==> src/rtl/cpu_types_pkg.sv <==
// Shared CPU / memory-system types.
// ramstate_t: RAM handshake state; arb_state_t: RAM bus arbiter FSM.
package cpu_types_pkg;

  typedef enum logic [1:0] {
    FREE,
    BUSY,
    ACCESS,
    ERROR
  } ramstate_t;

  typedef enum logic [0:0] {
    IDLE,
    OWN
  } arb_state_t;

endpackage

==> src/rtl/ram_bus_arbiter_rr_pick.sv <==
// Combinational round-robin finder: first set bit of req at or above ptr,
// wrapping to bit 0. Ports: req, ptr in; any, idx out.
module rr_pick
  import cpu_types_pkg::*;
#(
  parameter  int CPUS = 2,
  localparam int CPUW = $clog2(CPUS)
) (
  input  logic [CPUS-1:0] req,
  input  logic [CPUW-1:0] ptr,
  output logic            any,
  output logic [CPUW-1:0] idx
);

  logic            hi_any;
  logic [CPUW-1:0] hi_idx;
  logic [CPUW-1:0] lo_idx;

  // Descending scan so the lowest matching index wins in each half.
  always_comb begin
    any    = 1'b0;
    hi_any = 1'b0;
    hi_idx = '0;
    lo_idx = '0;
    for (int k = CPUS - 1; k >= 0; k--) begin
      if (req[k]) begin
        any    = 1'b1;
        lo_idx = CPUW'(k);
        if (k >= int'(ptr)) begin
          hi_any = 1'b1;
          hi_idx = CPUW'(k);
        end
      end
    end
    idx = hi_any ? hi_idx : lo_idx;
  end

endmodule

==> src/rtl/ram_bus_arbiter.sv <==
// Round-robin RAM bus arbiter between per-CPU I and D caches.
// In: CLK, nRST, dreq, ireq, done. Out: gnt_valid, gnt_cpu, gnt_isdata, timeout_err.
module ram_bus_arbiter
  import cpu_types_pkg::*;
#(
  parameter  int CPUS    = 2,
  parameter  int ILIMIT  = 4,
  parameter  int TIMEOUT = 16,
  localparam int CPUW    = $clog2(CPUS)
) (
  input  logic            CLK,
  input  logic            nRST,
  input  logic [CPUS-1:0] dreq,
  input  logic [CPUS-1:0] ireq,
  input  logic            done,
  output logic            gnt_valid,
  output logic [CPUW-1:0] gnt_cpu,
  output logic            gnt_isdata,
  output logic            timeout_err
);

  localparam int OW = $clog2(TIMEOUT);
  localparam int SW = $clog2(ILIMIT + 1);

  arb_state_t      state_q, state_d;
  logic            gv_q, gv_d;
  logic [CPUW-1:0] gc_q, gc_d;
  logic            gd_q, gd_d;
  logic            te_q, te_d;
  logic [CPUW-1:0] dptr_q, dptr_d;
  logic [CPUW-1:0] iptr_q, iptr_d;
  logic [SW-1:0]   dstk_q, dstk_d;
  logic [OW-1:0]   own_q, own_d;

  logic            d_any, i_any;
  logic [CPUW-1:0] d_idx, i_idx;
  logic            pick_i;
  logic            held;
  logic            rel;
  logic            adv;

  rr_pick #(.CPUS(CPUS)) u_dpick (
    .req (dreq),
    .ptr (dptr_q),
    .any (d_any),
    .idx (d_idx)
  );

  rr_pick #(.CPUS(CPUS)) u_ipick (
    .req (ireq),
    .ptr (iptr_q),
    .any (i_any),
    .idx (i_idx)
  );

  function automatic logic [CPUW-1:0] nxt(
    input logic [CPUW-1:0] c
  );
    return (c == CPUW'(CPUS - 1)) ? '0 : c + 1'b1;
  endfunction

  always_comb begin
    state_d = state_q;
    gv_d    = gv_q;
    gc_d    = gc_q;
    gd_d    = gd_q;
    te_d    = 1'b0;
    dptr_d  = dptr_q;
    iptr_d  = iptr_q;
    dstk_d  = dstk_q;
    own_d   = own_q;
    rel     = 1'b0;
    adv     = 1'b0;
    pick_i  = (i_any && dstk_q == SW'(ILIMIT)) || !d_any;
    held    = gd_q ? dreq[gc_q] : ireq[gc_q];

    unique case (state_q)
      IDLE: begin
        if (!i_any) dstk_d = '0;
        if (d_any || i_any) begin
          state_d = OWN;
          gv_d    = 1'b1;
          gc_d    = pick_i ? i_idx : d_idx;
          gd_d    = !pick_i;
          own_d   = '0;
        end
      end
      OWN: begin
        if (done) begin
          rel = 1'b1;
          adv = 1'b1;
          if (!gd_q) begin
            dstk_d = '0;
          end else if (dstk_q != SW'(ILIMIT)) begin
            dstk_d = dstk_q + 1'b1;
          end
        end else if (!held) begin
          rel = 1'b1;
        end else if (own_q == OW'(TIMEOUT - 1)) begin
          rel  = 1'b1;
          adv  = 1'b1;
          te_d = 1'b1;
        end else begin
          own_d = own_q + 1'b1;
        end
      end
    endcase

    if (rel) begin
      state_d = IDLE;
      gv_d    = 1'b0;
    end
    if (adv) begin
      if (gd_q) dptr_d = nxt(gc_q);
      else      iptr_d = nxt(gc_q);
    end
  end

  always_ff @(posedge CLK or negedge nRST) begin
    if (!nRST) begin
      state_q <= IDLE;
      gv_q    <= 1'b0;
      gc_q    <= '0;
      gd_q    <= 1'b0;
      te_q    <= 1'b0;
      dptr_q  <= '0;
      iptr_q  <= '0;
      dstk_q  <= '0;
      own_q   <= '0;
    end else begin
      state_q <= state_d;
      gv_q    <= gv_d;
      gc_q    <= gc_d;
      gd_q    <= gd_d;
      te_q    <= te_d;
      dptr_q  <= dptr_d;
      iptr_q  <= iptr_d;
      dstk_q  <= dstk_d;
      own_q   <= own_d;
    end
  end

  assign gnt_valid   = gv_q;
  assign gnt_cpu     = gc_q;
  assign gnt_isdata  = gd_q;
  assign timeout_err = te_q;

endmodule

==> config.mk <==
export PLATFORM = ihp-sg13g2
export DESIGN_NAME = ram_bus_arbiter
export DESIGN_NICKNAME = d
export VERILOG_FILES = /design/src/rtl/cpu_types_pkg.sv /design/src/rtl/ram_bus_arbiter_rr_pick.sv /design/src/rtl/ram_bus_arbiter.sv
export SDC_FILE = /design/constraint.sdc
export NUM_CORES = 1
export LEC_CHECK = 0
export BUFFER_PORTS_ARGS = -buffer_cell sg13g2_buf_2
export CAP_MARGIN = 15
export CORE_AREA = 24 24 87 90
export DETAILED_ROUTE_END_ITERATION = 7
export DIE_AREA = 0 0 111 114
export GPL_ROUTABILITY_DRIVEN = 1
export PLACE_DENSITY = 0.52
export SLEW_MARGIN = 20
export SYNTH_ARGS = -nofsm -noshare
export SYNTH_HDL_FRONTEND = slang
export SYNTH_SLANG_ARGS = --single-unit
==> constraint.sdc <==
create_clock -name CLK -period 1.78 [get_ports CLK]
set_input_delay 0.089 -clock CLK [delete_from_list [all_inputs] [get_ports CLK]]
set_output_delay 0.089 -clock CLK [all_outputs]
set_load 0.02 [all_outputs]
# [Word-level counts from Yosys, hierarchy flattened]
# Cells that the tools add are included.
[classes] bitwise_logic=2 muxes=48 add_sub_neg=3 order_cmp=3 reduce_logical=12 eq_ne=11
[op_table] operator="two-way mux 1 bit" count=38
[op_table] operator="two-way mux 4 bit" count=4
[op_table] operator="two-way mux 3 bit" count=4
[op_table] operator="!= test 2 bit (second input constant)" count=5
[op_table] operator="one-hot mux 4 bit (2 select lines)" count=1
[op_table] operator="AND reduction 2 bit" count=4
[op_table] operator="one-hot mux 3 bit (2 select lines)" count=1
[op_table] operator="adder 4 x 1 -> 4 bit (second input constant)" count=1
[op_table] operator="equality test 4 bit (second input constant)" count=1
[op_table] operator="!= test 2 x 1 -> 1 bit (second input constant)" count=2
[op_table] operator="AND reduction 4 bit" count=1
[op_table] operator="adder 3 x 1 -> 3 bit (second input constant)" count=1
[op_table] operator="equality test 3 bit (second input constant)" count=1
[op_table] operator="!= test 3 x 2 -> 1 bit (second input constant)" count=1
[op_table] operator="!= test 3 bit (second input constant)" count=1
[op_table] operator="AND reduction 3 bit" count=1
[op_table] operator=">= comparator 1 bit (first input constant)" count=2
[op_table] operator="logical NOT 1 bit" count=2
[op_table] operator="logical OR 1 bit" count=2
[op_table] operator="< comparator 1 x 2 -> 1 bit (second input constant)" count=1
[op_table] operator="NOT 1 bit" count=2
[op_table] operator="nonzero test 2 bit" count=1
[op_table] operator="adder 1 bit (second input constant)" count=1
[op_table] operator="logical AND 1 bit" count=1
[word_totals] word_cells=88 output_inout_bits=4 reg_bits=14

# [Longest topological paths before layout]
[depth] ltp_word=8 ltp_mapped=5 ltp_nobuf=4

# [Modules after synthesis]
# Synthesis repeated with hierarchy kept, for this count alone.
[unflattened] cells_unflattened=95 area_unflattened_um2=1444.2
[modules_own_cells] module="ram_bus_arbiter" cells_each=89 area_per_inst_um2=1389.8 seq_area_each_um2=685.8 instances=1
[modules_own_cells] module="rr_pick" cells_each=3 area_per_inst_um2=27.2 seq_area_each_um2=0.0 instances=2

# [Worst setup path after synthesis]
# No wires, ideal clock.
[synth_timing] path_type="reg2reg" from="reg gc_q, in the netlist gnt_cpu" to="reg own_q[1]" n_path_buf=0 setup_ps=119 arrival_ps=920 path_stages_with_launch=5 period_less_slack_ps=1039 slack_ps=741 required_ps=1661 cell_sequence="dfrbpq_1 mux4_1 nand4_1 mux2_1 a21o_1"
[synth_between] elab_chain_len=5 word_cells_on_any_way=7 classes_between="1 x eq/ne; 5 x mux; 1 x reduce/logical"
[synth_lines] item="start: declaration" line_no="ram_bus_arbiter.sv:27" rtl="logic [CPUW-1:0] gc_q, gc_d;"
[synth_lines] item="start signal: assignment" line_no="ram_bus_arbiter.sv:133" rtl="gc_q <= gc_d;"
[synth_lines] item="two-way mux 1 bit (implied by the code) (2 in series)" line_no="ram_bus_arbiter.sv:75" rtl="held = gd_q ? dreq[gc_q] : ireq[gc_q];"
[synth_lines] item="two-way mux 1 bit *" line_no="ram_bus_arbiter.sv:75"
[synth_lines] item="!= test 2 x 1 -> 1 bit (no source line) *"
[synth_lines] item="AND reduction 4 bit (no source line) *"
[synth_lines] item="end signal: assignment" line_no="ram_bus_arbiter.sv:139" rtl="own_q <= own_d;"
[synth_lines] item="end: declaration" line_no="ram_bus_arbiter.sv:33" rtl="logic [OW-1:0] own_q, own_d;"
# Every way passes the cells marked *; elsewhere a longest branch is shown, timed or not. The select of a mux whose other input is x is not followed.
# A chain may end at the register's enable or synchronous reset.

# [Worst setup path in the final report]
# Ends and elaborated chain as after synthesis.

==> metrics.yaml <==
clocking:
  cts_max_level: 1
  post_cts_resized: 0
  cts_root_buffer: "buf_2"
  cts_tree: "done"
  cts_buffers: 3
  clock_latency_ps: 180
  clock_sinks: 14
  ctsHoldBuffers: 0
  cts_setup_buffers: 0
  ctsLongestPathBuffers: 2
  clk_pin_slew_ps: 80
logic_synthesis:
  syn_nets: 93
  synth_area_per_cell_um2: 16.7
  synth_top_area_frac: 0.478
  syn_inst: 86
  yosysTopAreaCell: "dfrbpq_1"
  syn_area_um2: 1430
  synth_area_leaders: "dfrbpq_1 (48%), o21ai_1 (6.3%), mux2_1 (5.1%)"
  synthDistinctLibCells: 25
  yosys_warnings: 1
  ys_ff_latch: 14
  synth_sequential_area_ratio: 0.478
route:
  routed_wl_um: 2460
  drt_first_pass_iters: 4
  wl_metal2_um: 1220
  dr_wl_metal4_um: 0
  wl_metal3_um: 1240
  drtIter0Drc: 20
  viasPerCell: 6.24
  antenna_violating_nets_post_route: 0
  num_vias: 630
  routed_wire_length_per_instance_um: 24.3
  drcViolationCount: 0
floorplanning:
  rows: 16
  initial_core_util: 0.377
  core_area_um2: 3800
  taps: 0
  top_level_ports: 11
  die_h_um: 114
  die_x_um: 111
  die-area_um2: 12700
grt:
  grt_pass1_wl_um: 4110
  grt_max_degree: 9
  gr-max-usage-layer: "Metal2"
  grt_util_metal3: 0.0540
  grt_pass1_vias: 676
  use_metal2: 0.0671
  grt_usage: 0.0299
  grt_util_metal4: 0
  antenna_found_initial: 0
  grt_overflow: 0
pwr:
  power.total_w: 0.00103
  p_leak_nw: 145
  power_per_cell_area_nw_per_um2: 656
  ir_worst_vdd_mv: 2.13
critical_path:
  critPathLaunch: "gnt_cpu$_DFFE_PN0P_"
  endpoint_kind: "register"
  rr_endpoint: "own_q[1]$_DFFE_PN0P_"
  r2r_start: "gnt_cpu$_DFFE_PN0P_"
  cp_data_arrival_time_ps: 1130
  required_ps: 1840
  r2r_slack_ps: 720
  crit_path_top_delay_cell: "mux4_1"
  path_max_fanout: 5
  startpoint_type: "register"
  crit_path_end: "own_q[1]$_DFFE_PN0P_"
  cp_cell_sequence: "mux4_1, nand4_1, mux2_1, a21o_1"
  worstSetupPathType: "reg2reg"
  slowest_delay_ps: 310
  ff2ff_path_depth: 4
sta:
  hold_viol_final: 0
  fin_crit_sh: 0.596
  drv_slew: 0
  setup_violations: 0
  fmax_ghz: 0.943
  rsz0062_at_grt: "false"
  finalSetupTns_ps: 0
  slew_headroom: 0.912
  period_needed_ps: 1060
  skew_ps: 8.99
  worstMarginPinSlew_ps: 220
  drv_fanout: 0
placed_design:
  place.port_buffers: 10
  hpwl_um: 1920
  placed_area_um2: 1540
  place_inst: 98
  gp_congestion: 0.485
finish:
  fin_area_um2: 1570
  layout-drive-gt1-share: 0.158
  antenna_cells: 0
  final_core_util: 0.412
  layout_commonest_cell: "dfrbpq_1"
  fin_nets: 110
  fill_cells: 244
  area_delta_synth_final_pct: 9.24
  final_cell_mix: "dfrbpq_1 (14), buf_2 (13), o21ai_1 (10)"
  stdcell_count: 101
job:
  maxCapViolCount: 0
status:
  status: "finished clean"
min_path:
  hold_path.class: "in2async"
## kinds of logic (layout without fill, tap and decap cells)
logic type | Yosys count | in the layout | synth area share
simple gates | 38 | 38 | 0.252
mux | 6 | 6 | 0.0911
compound gates | 20 | 20 | 0.133
xor+xnor | 2 | 2 | 0.0203
flops | 14 | 14 | 0.478
buf+inv | 6 | 21 | 0.0253
## worst min-delay path by stage
stage | startpoint | endpoint | depth (start not counted)
floorplan | nRST | dptr_q$_DFFE_PN0P_ | 0
detailed placement | dstk_q[2]$_DFFE_PN0P_ | dstk_q[2]$_DFFE_PN0P_ | 2
global route | nRST | dptr_q$_DFFE_PN0P_ | 1
finish | nRST | dptr_q$_DFFE_PN0P_ | 1
CTS | nRST | dptr_q$_DFFE_PN0P_ | 1
global placement | own_q[3]$_DFFE_PN0P_ | own_q[3]$_DFFE_PN0P_ | 2
## per-stage QoR
| stage | hold WS (ps) | setup slack, ps |
|---|---|---|
| after floorplan | 186 | 741 |
| after global placement | 298 | 777 |
| after detailed placement | 298 | 746 |
| after CTS | 149 | 726 |
| after global routing | 140 | 669 |
| final | 145 | 719 |
## report_power, final
| group | internal (W) | switching [W] | total [W] |
|---|---|---|---|
| logic | 0.000148 | 0.000145 | 0.000293 |
| registers | 0.000564 | 0.0000760 | 0.000640 |
| clock network | 0.0000340 | 0.0000607 | 0.0000949 |
## state kept, by name, indices dropped and copies added, names as in the netlist
| name | flops |
|---|---|
| own_q | 4 |
| dstk_q | 3 |
| dptr_q | 1 |
| gnt_cpu | 1 |
| gnt_isdata | 1 |
| gnt_valid | 1 |
| iptr_q | 1 |
| state_q | 1 |
| timeout_err | 1 |
## synth_stat cells
library cell  number
a21oi_1            7
nand3b_1           1
xor2_1             2
mux2_1             4
nor4_2             1
nand4_1            4
inv_1              4
o21ai_1           10
and2_1             5
dfrbpq_1          14
nor2b_1            1
inv_2              1
and3_1             1
mux4_1             1
and4_1             1
a21o_1             2
mux2_2             1
nor2_1             6
or2_1              2
nand3_1            6
buf_1              1
nand2b_1           4
a22oi_1            1
nand2_1            5
or3_1              1
## final cells by class
type                            count  area, um2  area share
Clock buffer                        3       27.2      0.0174
Inverter                            5       29.0      0.0185
Multi-Input combinational cell     66        711       0.454
Sequential cell                    14        686       0.438
Timing Repair Buffer               13        112      0.0718
## worst max-delay path, delay by kind of cell, from the launching register on
kind	cells	cell delay (ps)
and+or+nand+nor	1	80
AOI/OAI and AO/OA	1	120
muxes	2	480
DFF	1	270
## layer usage
layer	part of all wire	vias to the layer above
Metal1	-	348
Metal2	0.49	282
Metal3	0.51	0
Metal4	0	0
Metal5	0	-
Power figures use the tool's default switching activity.
